`src/rtl/bound_flasher_core.sv`:
```
// rtl/bound_flasher_core.sv - bounded LED flasher sequencer with kickback and done pulse
module bound_flasher_core #(
  parameter int N_LED = 16,
  parameter int B1    = 5,
  parameter int B2    = 10
) (
  input  logic             div_clk,
  input  logic             rst_n,
  input  logic             en,
  input  logic             clr,
  input  logic             flick,
  output logic [N_LED-1:0] led,
  output logic [2:0]       state,
  output logic             busy,
  output logic             done
);

  localparam int CW = $clog2(N_LED + 1);

  localparam logic [2:0] IDLE      = 3'd0;
  localparam logic [2:0] UP_ALL    = 3'd1;
  localparam logic [2:0] DOWN_MID  = 3'd2;
  localparam logic [2:0] UP_MID    = 3'd3;
  localparam logic [2:0] DOWN_ZERO = 3'd4;
  localparam logic [2:0] UP_LOW    = 3'd5;
  localparam logic [2:0] DOWN_LOW  = 3'd6;

  localparam logic [CW-1:0] C_ZERO = '0;
  localparam logic [CW-1:0] C_ONE  = CW'(1);
  localparam logic [CW-1:0] C_N    = CW'(N_LED);
  localparam logic [CW-1:0] C_NM1  = CW'(N_LED - 1);
  localparam logic [CW-1:0] C_B1   = CW'(B1);
  localparam logic [CW-1:0] C_B1P1 = CW'(B1 + 1);
  localparam logic [CW-1:0] C_B1M1 = CW'(B1 - 1);
  localparam logic [CW-1:0] C_B2   = CW'(B2);
  localparam logic [CW-1:0] C_B2M1 = CW'(B2 - 1);

  logic [CW-1:0] count, count_nx;
  logic [2:0]    state_nx;
  logic          done_nx;

  always_comb begin
    state_nx = state;
    count_nx = count;
    done_nx  = 1'b0;
    if (clr) begin
      state_nx = IDLE;
      count_nx = C_ZERO;
    end else if (en) begin
      case (state)
        IDLE: begin
          state_nx = flick ? UP_ALL : IDLE;
          count_nx = C_ZERO;
        end
        UP_ALL: begin
          if (count < C_N) count_nx = count + C_ONE;
          else begin
            state_nx = DOWN_MID;
            count_nx = C_NM1;
          end
        end
        // At B1 a held flick sends the pattern back up to full scale
        DOWN_MID: begin
          if (count > C_B1) count_nx = count - C_ONE;
          else begin
            state_nx = flick ? UP_ALL : UP_MID;
            count_nx = C_B1P1;
          end
        end
        UP_MID: begin
          if (count < C_B2) count_nx = count + C_ONE;
          else begin
            state_nx = DOWN_ZERO;
            count_nx = C_B2M1;
          end
        end
        DOWN_ZERO: begin
          if (flick && count == C_B1) begin
            state_nx = UP_MID;
            count_nx = C_B1P1;
          end else if (count == C_ZERO) begin
            state_nx = flick ? UP_MID : UP_LOW;
            count_nx = C_ONE;
          end else begin
            count_nx = count - C_ONE;
          end
        end
        UP_LOW: begin
          if (count < C_B1) count_nx = count + C_ONE;
          else begin
            state_nx = DOWN_LOW;
            count_nx = C_B1M1;
          end
        end
        DOWN_LOW: begin
          if (count != C_ZERO) count_nx = count - C_ONE;
          else begin
            state_nx = IDLE;
            count_nx = C_ZERO;
            done_nx  = 1'b1;
          end
        end
        default: begin
          state_nx = IDLE;
          count_nx = C_ZERO;
        end
      endcase
    end
  end

  always_ff @(posedge div_clk or negedge rst_n) begin
    if (!rst_n) begin
      state <= IDLE;
      count <= C_ZERO;
      done  <= 1'b0;
    end else begin
      state <= state_nx;
      count <= count_nx;
      done  <= done_nx;
    end
  end

  // Thermometer decode: LED i lights while the count is above i
  for (genvar i = 0; i < N_LED; i++) begin : g_led
    assign led[i] = (count > CW'(i));
  end

  assign busy = (state != IDLE);

endmodule
```
`config.mk`:
```
export PLATFORM = ihp-sg13g2
export DESIGN_NAME = bound_flasher_core
export DESIGN_NICKNAME = d
export VERILOG_FILES = /design/src/rtl/bound_flasher_core.sv
export SDC_FILE = /design/constraint.sdc
export NUM_CORES = 1
export LEC_CHECK = 0
export BUFFER_PORTS_ARGS = -buffer_cell sg13g2_buf_4
export CORE_MARGIN = 17
export CORE_UTILIZATION = 39
export CTS_CLUSTER_DIAMETER = 30
export CTS_CLUSTER_SIZE = 5
export DETAILED_ROUTE_END_ITERATION = 8
export SETUP_SLACK_MARGIN = 0.5
export SLEW_MARGIN = 20
export SYNTH_ARGS = -nofsm -noshare
export SYNTH_HDL_FRONTEND = slang
export SYNTH_SLANG_ARGS = --single-unit
```
`constraint.sdc`:
```
create_clock -name div_clk -period 1.3 [get_ports div_clk]
set_input_delay 0.195 -clock div_clk [delete_from_list [all_inputs] [get_ports div_clk]]
set_output_delay 0.195 -clock div_clk [all_outputs]
set_load 0.05 [all_outputs]
```
Word-level counts from Yosys, hierarchy flattened
Cells that the tools add are included.
- $add $sub $neg: 2
- magnitude comparators: 19
- equality and inequality tests: 13
- multiplexer cells: 27
- reduce and logical (&&, ||, !) cells: 7
- operator list (operator ; number):
    $mux W5 ; 9
    $gt A5 B4 Y1 const B ; 8
    $mux W3 ; 10
    $pmux W5 S6 ; 1
    $pmux W3 S7 ; 1
    $gt A5 B3 Y1 const B ; 4
    $ne A3 B3 Y1 const B ; 5
    $gt A5 B1 Y1 const B ; 2
    $gt A5 B2 Y1 const B ; 2
    $eq A3 B3 Y1 const B ; 3
    $reduce_and A7 Y1 ; 1
    $eq A3 B2 Y1 const B ; 2
    $add A5 B1 Y5 const B ; 1
    $eq A5 B3 Y1 const B ; 1
    $logic_not A5 Y1 ; 1
    $lt A5 B3 Y1 const B ; 1
    $lt A5 B4 Y1 const B ; 1
    $lt A5 B5 Y1 const B ; 1
    $mux W1 ; 5
    $reduce_bool A5 Y1 ; 1
    $sub A5 B1 Y5 const B ; 1
    $ne A4 B4 Y1 const B ; 1
    $eq A3 B1 Y1 const B ; 1
    $logic_not A3 Y1 ; 1
    4 further kinds ; 4
- register bits: 9
- bits of input ports: 5

Depth between registers and ports, before layout
Gate-level depths: netlist of the first run.
- depth after elaboration: 6
- depth in mapped cells: 7
- gate-level depth less buffers: 6

Worst setup path before layout of the first run
Ideal clock, no wire load.
- kind: reg-to-reg
- from: reg count[1]
- to: reg state[2]
- arrival: 1.015 ns
- path slack: 0.166 ns
- stages on the path, launching flop included: 7
- cells stage by stage: dfrbpq_1 > buf_8 > o21ai_1 > nand2b_1 > a22oi_1 > o21ai_1 > a21o_1
- word-level cells in the longest chain between the ends: 6
- elaborated cells between the ends (all ways): 19
- classes of those cells: order compare: 4; eq/ne: 7; mux: 4; reduce/logical: 4
- RTL lines (element ; line ; source):
    from (decl) ; 38 ; logic [CW-1:0] count, count_nx;
    from (signal assigned) ; 118 ; count <= count_nx;
    $eq A5 B3 Y1 ; 78 ; if (flick && count == C_B1) begin
    $logic_and A1 B1 Y1 ; 78 ;
    $mux W3 ; 78 ;
    $pmux W3 S7 ; 50 ; case (state)
    $mux W3 ; 49 ; end else if (en) begin
    $mux W3 ; 46 ; if (clr) begin
    to (signal assigned) ; 117 ; state <= state_nx;
    to (decl) ; 13 ; output logic [2:0] state,
Parallel ways exist; a longest one is shown, timed or not. The select of a mux whose other input is x is not followed.
A chain may end at the register's enable or synchronous reset.

Worst setup path after layout of the first run
- from: reg count[2]
- to: reg count[2]
- word-level cells in the longest chain between the ends: 6
- elaborated cells between the ends (all ways): 20
- classes of those cells: add/sub: 2; order compare: 4; eq/ne: 1; mux: 10; reduce/logical: 3
- RTL lines (element ; line):
    $sub A5 B1 Y5, or another cell as far along ; 64, 85, 96
    $mux W5 or $logic_and A1 B1 Y1 (tied branches) ; 81, 78
    $mux W5 ; 78
    $pmux W5 S6 (*) ; 50
    $mux W5 (*) ; 49
    $mux W5 (*) ; 46
Mark *: on every way between the ends. The rest lies on a longest branch, timed or not. The select of a mux whose other input is x is not followed.

==> reports/qor.txt, run 1 <==
number of global-route vias before repair -> 1358
VDD IR max -> 6930 uV
max-fanout violation count -> 0
CP arrival -> 1.17 ns
Skew-Pair Late Insertion Delay -> 0.16 ns
Area growth, synth to finish -> 72.7%
yosys warns -> 1
CTS clk-pin slew, worst paths -> 0.06 ns
Hold Startpoint -> clr
Gate Count Post-Synth -> 145
first-pass GRT wire length -> 8690 um
ANT cells -> 0
final setup vio count -> 0
max cap viols -> 0
top cells by count, synth -> o21ai_1, a21oi_1, inv_1
DP Wirelength -> 3510 um
Fin. Hold Viols -> 0
clk_skew -> 0.00206 ns
Initial DRC Count -> 143
Critical Path RT -> 1.32 ns
Routed Wire Length -> 5950 um
initial antenna violation count -> 0
CTS Root Cell -> buf_2
port bufs -> 25
post-cts hold buffer count -> 0
Crit Reg-Reg Endpoint -> count[2]
Routed Antenna Nets -> 0
Clk pwr share -> 13.0%
reg2reg start -> count[2]
Sequential Power Share -> 46.3%
sequential share of the synthesized area -> 24.7%
DR pass1 iterations -> 4
gp weighted congestion -> 0.470
syn_nets -> 150
PD cells -> 282 mW/mm^2
clock sink total -> 9
Metal3 wire length -> 2410 um
CP max stage cell -> dfrbpq_2
sw power -> 0.000269 W
DRC viols -> 0
Metal4 wire length -> 709 um
hold endpoint -> state[0]
Slew Limit Headroom -> 91.0%
Sw Ratio -> 30.9%
Bufs on Longest Clock Path -> 2
GR Util All Layers -> 7.41%
FP Rows -> 17
synth top area cells -> dfrbpq_1, o21ai_1, a21oi_1, buf_8, a21o_1
largest net degree at the start of global routing -> 9
drt wl/cell -> 26.2 um
worst reg-to-reg setup slack -> 0.15 ns
Critical Setup Path Class -> register to register
Vias/cell -> 6.56
n_taps -> 0
Slew @ Worst Pin -> 0.226 ns
Final min period -> 1.15 ns
Pleak -> 117 nW
Worst Setup End Kind -> register
CP Buf/Inv Count -> 3
hold path depth -> 2
Die Ht -> 102 um
CTS tree -> done
critical path peak fanout -> 6
Largest stage delay, worst path -> 0.24 ns
count leader, synth -> o21ai_1
Cell Count Post-Placement -> 175
initial core utilization -> 41.4%
post-synth top area share -> 24.7%
highest clock rate -> 869 MHz
family with the most delay on the worst path -> compound AO/OA/AOI/OAI gates
number of H-tree levels -> 1
via count -> 1490
CTS Buf Count -> 3
critical-path cell list -> buf_8 > buf_1 > a21oi_2 > and2_2 > buf_1 > o21ai_1 > nand3_1 > a221oi_1
Synth Register Bits -> 9
layout cell share with drive strength beyond 1 -> 39.2%
Worst setup SP type -> register
Ports -> 26
wire length on Metal2 -> 2830 um
grt ovf -> 0
Min Hold Slack -> 0.181 ns
x dimension of the die -> 102 um
Register-to-Register Path Depth -> 8
Synth Cell Area -> 0.00179 mm^2
fin cells -> 227
commonest register cell after synthesis -> dfrbpq_1
Distinct cells, synth -> 31
internal power -> 0.000601 W
Avg Cell Area, Syn -> 12.3 um^2
period utilization -> 88.5%
die footprint -> 0.0103 mm^2
Hold WC Path Type -> input pin to register
CP dominant cell by count -> buf_1
Sum Neg Setup Slack -> 0 ns
Yosys top cell by area -> dfrbpq_1
RSZ-0062 raised after global routing -> true
status -> finished, final reports clean
max-slew violations -> 0
Logic pwr share -> 40.8%
Final Net Count -> 233
core box area -> 0.00432 mm^2
[sequential cells by signal (all words and copies together) (netlist names)]
register,count
count,5
done,1
state,3
[worst register-to-register path, stage delays in order (launching register included)]
cell and delay (ns):
dfrbpq_2 0.24, buf_8 0.10, buf_1 0.07, a21oi_2 0.04
and2_2 0.11, buf_1 0.07, o21ai_1 0.09, nand3_1 0.11
a221oi_1 0.17
[stage by stage]
stage	power [W]	instance area, um^2	util [%]	setup WS (ns)
finish	0.000870	3090	71.5	0.149
global route	0.000906	3090	71.5	0.0686
CTS	0.000834	2820	65.2	0.213
detailed placement	0.000653	2160	49.9	0.159
global placement	0.000652	2160	49.9	0.180
floorplan	0.000588	1850	-	0.192
[power by group through the flow]
stage | Clock [W] | Sequential (W) | Combinational (W)
CTS | 0.000114 | 0.000402 | 0.000318
finish | 0.000113 | 0.000402 | 0.000355
detailed placement | 0 | 0.000409 | 0.000244
global route | 0.000128 | 0.000403 | 0.000375
global placement | 0 | 0.000409 | 0.000244
floorplan | 0 | 0.000408 | 0.000180
[cells by family (layout without fill, tap and decap cells)]
logic type | after synthesis | after routing | share of synthesized area, %
AND/OR/NAND/NOR | 62 | 62 | 32.6
AO/OA/AOI/OAI | 47 | 47 | 27.0
buffers and inverters | 25 | 107 | 14.1
flip-flops | 9 | 9 | 24.7
XOR/XNOR | 2 | 2 | 1.62
[metal layers]
layer   part of all wire, %  vias to the layer above  GRT usage, %
Metal5                    0                        -             0
Metal4                   12                        0         0.660
Metal3                   41                      123          10.4
Metal2                   48                      693          20.0
Metal1                    -                      674             -
[placed cells by master, fill, tap and decap left out, types with 4 or more instances in the layout]
| cell | Yosys | final |
|---|---|---|
| buf_2 | 3 | 11 |
| o21ai_1 | 18 | 18 |
| buf_1 | 5 | 43 |
| nand2_1 | 10 | 7 |
| buf_4 | 0 | 12 |
| a21oi_2 | 1 | 5 |
| a221oi_1 | 4 | 4 |
| a21o_1 | 7 | 4 |
| dfrbpq_2 | 0 | 8 |
| inv_4 | 1 | 4 |
| nand3_1 | 6 | 6 |
| nor2_1 | 10 | 8 |
| a21oi_1 | 15 | 11 |
| nor2_2 | 2 | 4 |
| nand2b_1 | 7 | 7 |
| buf_8 | 5 | 23 |
| buf_16 | 0 | 5 |
| inv_1 | 11 | 8 |
[cell type report]
class,instances,area (um^2)
Clock buffer,3,27.2
Clock inverter,1,5.44
Fill cell,185,1230
Inverter,12,88.9
Multi-Input combinational cell,111,1180
Sequential cell,9,455
Timing Repair Buffer,91,1330
[how the worst max path moves through the flow]
stage          startpoint  slack [ns]  cells past startpoint        to
2_1_floorplan    count[2]        0.19                      6  state[2]
3_3_place_gp     count[3]        0.18                      6  state[1]
3_5_place_dp     count[3]        0.16                      6  state[1]
4_1_cts          count[1]        0.21                      5    led[8]
5_1_grt          count[0]        0.07                      6    led[4]
6_report         count[2]        0.15                      8  count[2]
[timing repair]
action | 4_1_cts | 5_1_grt
pin swaps | 24 | 16
endpoints found under the setup margin | 27 | 28
gates resized for setup | 50 | 19
setup buffers | 35 | 13
Note: power is estimated with default switching activity, not from simulation.
==> run 2: changes to the inputs <==
Settings changed: SETUP_SLACK_MARGIN 0.5 to default, SKIP_LAST_GASP from default to 1.
==> reports/qor.txt, run 2 (synthesis gave the netlist of run 1 again) <==
status -> finished, final reports clean (unchanged)
layout cell share with drive strength beyond 1 -> 20.9% (was 39.2%)
initial antenna violation count -> 0 (unchanged)
fin cells -> 182 (was 227)
CTS Root Cell -> buf_2 (unchanged)
Register Area -> 441 um^2 (was 455 um^2)
Skew-Pair Late Insertion Delay -> 0.15 ns (was 0.16 ns)
max cap viols -> 0 (unchanged)
Pleak -> 147 nW (was 117 nW)
Reg with most FFs -> count (unchanged)
wire length on Metal2 -> 2290 um (was 2830 um)
fill cell count -> 265 (was 185)
grt ovf -> 0 (unchanged)
core box area -> 0.00432 mm^2 (unchanged)
period utilization -> 92.1% (was 88.5%)
largest net degree at the start of global routing -> 9 (unchanged)
DRC viols -> 0 (unchanged)
commonest non-fill, non-tap cell in the layout -> buf_4 (was buf_1)
Worst setup SP type -> register (unchanged)
Slew Limit Headroom -> 92.0% (was 91.0%)
area of the multi-input gates -> 0.00109 mm^2 (was 0.00118 mm^2)
max-slew violations -> 0 (unchanged)
Worst Setup End Kind -> output port (was register)
clk_skew -> 0.00285 ns (was 0.00206 ns)
Hold WC Path Type -> input pin to register (unchanged)
post-cts hold buffer count -> 0 (unchanged)
Vias/cell -> 6.57 (was 6.56)
via count -> 1196 (was 1490)
Cell Count Post-Placement -> 176 (was 175)
number of H-tree levels -> 1 (unchanged)
CP arrival -> 1.00 ns (was 1.17 ns)
Final min period -> 1.20 ns (was 1.15 ns)
commonest cells after routing, fill and taps aside -> buf_4, o21ai_1, buf_1, a21oi_1, inv_1 (was buf_1, buf_8, o21ai_1, buf_4)
CTS tree -> done (unchanged)
FP Rows -> 17 (unchanged)
first-pass GRT wire length -> 7240 um (was 8690 um)
n_taps -> 0 (unchanged)
top flop regs -> count (5), state (3), done (1) (unchanged)
Die Ht -> 102 um (unchanged)
CTS Buf Count -> 3 (unchanged)
Final Net Count -> 188 (was 233)
Register-to-Register Path Depth -> 6 (was 8)
Hold Startpoint -> clr (unchanged)
Critical Path RT -> 1.11 ns (was 1.32 ns)
initial core utilization -> 41.4% (unchanged)
Bufs on Longest Clock Path -> 2 (unchanged)
number of global-route vias before repair -> 1128 (was 1358)
final setup vio count -> 0 (unchanged)
Initial DRC Count -> 123 (was 143)
port bufs -> 25 (unchanged)
Metal3 wire length -> 1850 um (was 2410 um)
reg2reg start -> count[1] (was count[2])
RSZ-0062 raised after global routing -> false (was true)
Largest register FFs -> 5 (unchanged)
Critical Path Source -> count[4] (was count[2])
VDD IR max -> 3640 uV (was 6930 uV)
Metal4 wire length -> 270 um (was 709 um)
Critical Setup Path Class -> register to output port (was register to register)
PD cells -> 345 mW/mm^2 (was 282 mW/mm^2)
clock sink total -> 9 (unchanged)
drt wl/cell -> 24.2 um (was 26.2 um)
DR pass1 iterations -> 4 (unchanged)
Routed Wire Length -> 4410 um (was 5950 um)
x dimension of the die -> 102 um (unchanged)
hold path depth -> 2 (unchanged)
DP Wirelength -> 3600 um (was 3510 um)
gp weighted congestion -> 0.490 (was 0.470)
highest clock rate -> 836 MHz (was 869 MHz)
Slew @ Worst Pin -> 0.200 ns (was 0.226 ns)
Sum Neg Setup Slack -> 0 ns (unchanged)
ANT cells -> 0 (unchanged)
max-fanout violation count -> 0 (unchanged)
Area growth, synth to finish -> 20.8% (was 72.7%)
Routed Antenna Nets -> 0 (unchanged)
critical path peak fanout -> 6 (unchanged)
Ports -> 26 (unchanged)
GR Util All Layers -> 6.05% (was 7.41%)
Fin. Hold Viols -> 0 (unchanged)
CTS clk-pin slew, worst paths -> 0.05 ns (was 0.06 ns)
die footprint -> 0.0103 mm^2 (unchanged)
run 2: cell types whose count changed in the layout (fill, tap and decap cells not counted), sizes merged:
cell / delta
buf: -45
run 2: final timing paths:
check,end,slack (ns)
setup / recovery,led[12],0.10
hold / removal,count[4],0.19
setup reg to reg,state[2],0.12
hold reg to reg,count[2],0.43
max in group asynchronous,count[3],0.82
min in group asynchronous,state[2],0.21
run 2: per-layer routing:
| metal | part of all wire [%] | global-route usage (%) |
|---|---|---|
| Metal3 | 42 | 8.64 |
| Metal4 | 6.1 | 0 |
| Metal5 | 0 | 0 |
| Metal2 | 52 | 16.7 |
run 2: power breakdown:
part / switching [W] / internal (W)
combinational: 0.000154 / 0.0000864
clock: 0.0000563 / 0.0000480
sequential: 0.0000136 / 0.000387
run 2: repair_timing:
| action | 4_1_cts | 5_1_grt |
|---|---|---|
| setup endpoints to repair | 0 | 6 |
| setup buffers | 0 | 2 |
| resized for setup | 0 | 3 |
run 2: area by class of cell:
class                           instances  area share [%]
Multi-Input combinational cell        111            50.7
Timing Repair Buffer                   46            24.1
Sequential cell                         9            20.4
Inverter                               12            3.28
Clock buffer                            3            1.26
Clock inverter                          1           0.252
run 2: metrics by stage:
step | hold slack, ns | setup slack (ns) | cell area, um^2 | util (%) | power [W]
global route | 0.188 | 0.0189 | 2160 | 50.0 | 0.000778
finish | 0.190 | 0.103 | 2160 | 50.0 | 0.000746
detailed placement | 0.354 | 0.140 | 2110 | 48.8 | 0.000645
global placement | 0.351 | 0.0990 | 2110 | 48.8 | 0.000645
CTS | 0.182 | 0.0332 | 2140 | 49.5 | 0.000749
floorplan | 0.248 | 0.166 | 1790 | - | 0.000572
run 2: critical path, stage by stage (launching register included):
cell,delay (ns)
dfrbpq_1,0.24
buf_2,0.14
buf_1,0.13
buf_2,0.12
a21o_1,0.08
buf_4,0.12
==> run 3: changes to the inputs <==
Settings changed: ABC_AREA from default to 1, CORE_AREA from default to 17 17 80 83, CORE_MARGIN 17 to default, CORE_UTILIZATION 39 to default, DIE_AREA from default to 0 0 97 100, PLACE_DENSITY from default to 0.65.
==> reports/qor.txt, run 3 <==
Synth Cell Area -> 0.00167 mm^2 (was 0.00179 mm^2)
via count -> 1109 (was 1196)
Bufs on Longest Clock Path -> 2 (unchanged)
Vias/cell -> 5.52 (was 6.57)
gp weighted congestion -> 0.541 (was 0.490)
CP Buf/Inv Count -> 3 (was 4)
Clk pwr share -> 17.7% (was 14.0%)
CP max stage cell -> dfrbpq_1 (unchanged)
Hold WC Path Type -> input pin to async pin (was input pin to register)
synth top area cells -> dfrbpq_1, nand2_1, nor2_1, inv_1, nand3_1 (was dfrbpq_1, o21ai_1, a21oi_1, buf_8, a21o_1)
max-fanout violation count -> 0 (unchanged)
Routed Antenna Nets -> 0 (unchanged)
sequential share of the synthesized area -> 26.5% (was 24.7%)
n_taps -> 0 (unchanged)
die footprint -> 0.00970 mm^2 (was 0.0103 mm^2)
syn_nets -> 167 (was 150)
Fin. Hold Viols -> 0 (unchanged)
Slew Limit Headroom -> 91.0% (was 92.0%)
DP Wirelength -> 3390 um (was 3600 um)
Avg Cell Area, Syn -> 10.3 um^2 (was 12.3 um^2)
clk_skew -> 0.00353 ns (was 0.00285 ns)
post-synth top area share -> 26.5% (was 24.7%)
final setup vio count -> 0 (unchanged)
layout cell share with drive strength beyond 1 -> 18.9% (was 20.9%)
commonest non-fill, non-tap cell in the layout -> nand2_1 (was buf_4)
commonest register cell after synthesis -> dfrbpq_1 (unchanged)
Final min period -> 1.21 ns (was 1.20 ns)
Largest register FFs -> 5 (unchanged)
Critical Setup Path Class -> register to output port (unchanged)
drt wl/cell -> 20.4 um (was 24.2 um)
design area -> 0.00212 mm^2 (was 0.00216 mm^2)
Largest stage delay, worst path -> 0.26 ns (was 0.24 ns)
Pleak -> 113 nW (was 147 nW)
number of H-tree levels -> 1 (unchanged)
Sequential Power Share -> 61.3% (was 53.8%)
VDD IR max -> 2980 uV (was 3640 uV)
Gate Count Post-Synth -> 162 (was 145)
port bufs -> 25 (unchanged)
CP arrival -> 1.02 ns (was 1.00 ns)
Area growth, synth to finish -> 27.6% (was 20.8%)
Worst setup SP type -> register (unchanged)
Routed Wire Length -> 4100 um (was 4410 um)
critical path peak fanout -> 6 (unchanged)
Logic pwr share -> 21.0% (was 32.2%)
Final Net Count -> 207 (was 188)
initial antenna violation count -> 0 (unchanged)
GR Util All Layers -> 6.35% (was 6.05%)
yosys warns -> 1 (unchanged)
Skew-Pair Late Insertion Delay -> 0.16 ns (was 0.15 ns)
Synth Register Bits -> 9 (unchanged)
family with the most delay on the worst path -> buffers and inverters (unchanged)
status -> finished, final reports clean (unchanged)
CTS clk-pin slew, worst paths -> 0.06 ns (was 0.05 ns)
placed cell areas -> 0.00205 mm^2 (was 0.00211 mm^2)
internal power -> 0.000476 W (was 0.000522 W)
Distinct cells, synth -> 20 (was 31)
first-pass GRT wire length -> 6830 um (was 7240 um)
top flop regs -> count (5), state (3), done (1) (unchanged)
Min Hold Slack -> 0.222 ns (was 0.190 ns)
Yosys top cell by area -> dfrbpq_1 (unchanged)
sw power -> 0.000160 W (was 0.000224 W)
PD cells -> 300 mW/mm^2 (was 345 mW/mm^2)
grt ovf -> 0 (unchanged)
Initial DRC Count -> 63 (was 123)
critical-path cell list -> buf_1 > nand2_1 > a21oi_2 > inv_1 > a21oi_1 > buf_4 (was buf_2 > buf_1 > buf_2 > a21o_1 > buf_4)
PnR Total Power -> 0.000637 W (was 0.000746 W)
clock sink total -> 9 (unchanged)
CTS Buf Count -> 3 (unchanged)
top cells by count, synth -> nand2_1, nor2_1, inv_1 (was o21ai_1, a21oi_1, inv_1)
post-cts hold buffer count -> 0 (unchanged)
period utilization -> 93.2% (was 92.1%)
count leader, synth -> nand2_1 (was o21ai_1)
RSZ-0062 raised after global routing -> false (unchanged)
commonest cells after routing, fill and taps aside -> nand2_1, buf_4, nor2_1, inv_1 (was buf_4, o21ai_1, buf_1, a21oi_1, inv_1)
largest net degree at the start of global routing -> 9 (unchanged)
FP Rows -> 16 (was 17)
DR pass1 iterations -> 4 (unchanged)
number of global-route vias before repair -> 1167 (was 1128)
highest clock rate -> 825 MHz (was 836 MHz)
DRC viols -> 0 (unchanged)
initial core utilization -> 44.1% (was 41.4%)
ANT cells -> 0 (unchanged)
Slew @ Worst Pin -> 0.224 ns (was 0.200 ns)
Sw Ratio -> 25.1% (was 30.0%)
max-slew violations -> 0 (unchanged)
Worst Setup End Kind -> output port (unchanged)
x dimension of the die -> 97 um (was 102 um)
Die Ht -> 100 um (was 102 um)
Reg with most FFs -> count (unchanged)
CTS Root Cell -> buf_2 (unchanged)
max cap viols -> 0 (unchanged)
Critical Path RT -> 1.11 ns (about the same)
CTS tree -> done (unchanged)
Ports -> 26 (unchanged)
core box area -> 0.00377 mm^2 (was 0.00432 mm^2)
## run 3: cell families (layout without fill, tap and decap cells)
logic type,count (synthesis),count (layout),share of synthesized area (%)
buf+inv,23,62,9.26
simple gates,112,112,53.6
xor+xnor,2,2,1.74
compound gates,16,16,8.93
flops,9,9,26.5
## run 3: layout make-up
class,count,area (um^2)
fill,235,1650
sequential,9,441
inverter,20,109
clock buffer,3,27.2
clock inverter,1,5.44
timing repair buffer,38,459
multi-input combinational,130,1080
## run 3: routing by layer
layer | global-route usage (%) | vias to the layer above | wire [um] | part of all wire, %
Metal5 | 0 | - | 0 | 0
Metal4 | 0.373 | 0 | 101 | 2.5
Metal3 | 9.49 | 21 | 1700 | 42
Metal2 | 16.7 | 491 | 2300 | 56
Metal1 | - | 597 | - | -
## run 3: path summary, 6_finish.rpt
check	start	endpoint	slack (ns)	depth (start not counted)
max	count[2]	led[14]	0.09	6
min	rst_n	done	0.22	1
max reg2reg	state[0]	state[2]	0.14	10
min reg2reg	state[0]	state[0]	0.34	2
max in group asynchronous	rst_n	count[4]	0.88	2
min in group div_clk	en	count[0]	0.28	4
## run 3: power by group through the flow
stage	Clock, W	Sequential (W)	Combinational [W]
2_1_floorplan	0	0.000401	0.0000771
3_3_place_gp	0	0.000397	0.000132
3_5_place_dp	0	0.000397	0.000133
4_1_cts	0.000118	0.000390	0.000133
5_1_grt	0.000127	0.000391	0.000148
6_report	0.000112	0.000390	0.000134
## run 3: through the flow
stage	setup WS [ns]	util [%]	setup TNS (ns)	instances
4_1_cts	0.0700	55.1	0	196
5_1_grt	0.00640	56.3	0	201
2_1_floorplan	-0.0251	-	-0.0752	162
3_3_place_gp	0.147	54.2	0	192
3_5_place_dp	0.123	54.2	0	192
6_report	0.0879	56.3	0	201
## run 3: what timing repair did
| item | 4_1_cts | 5_1_grt |
|---|---|---|
| endpoints found under the setup margin | 0 | 5 |
| setup buffers | 0 | 5 |
| gates resized for setup | 0 | 3 |
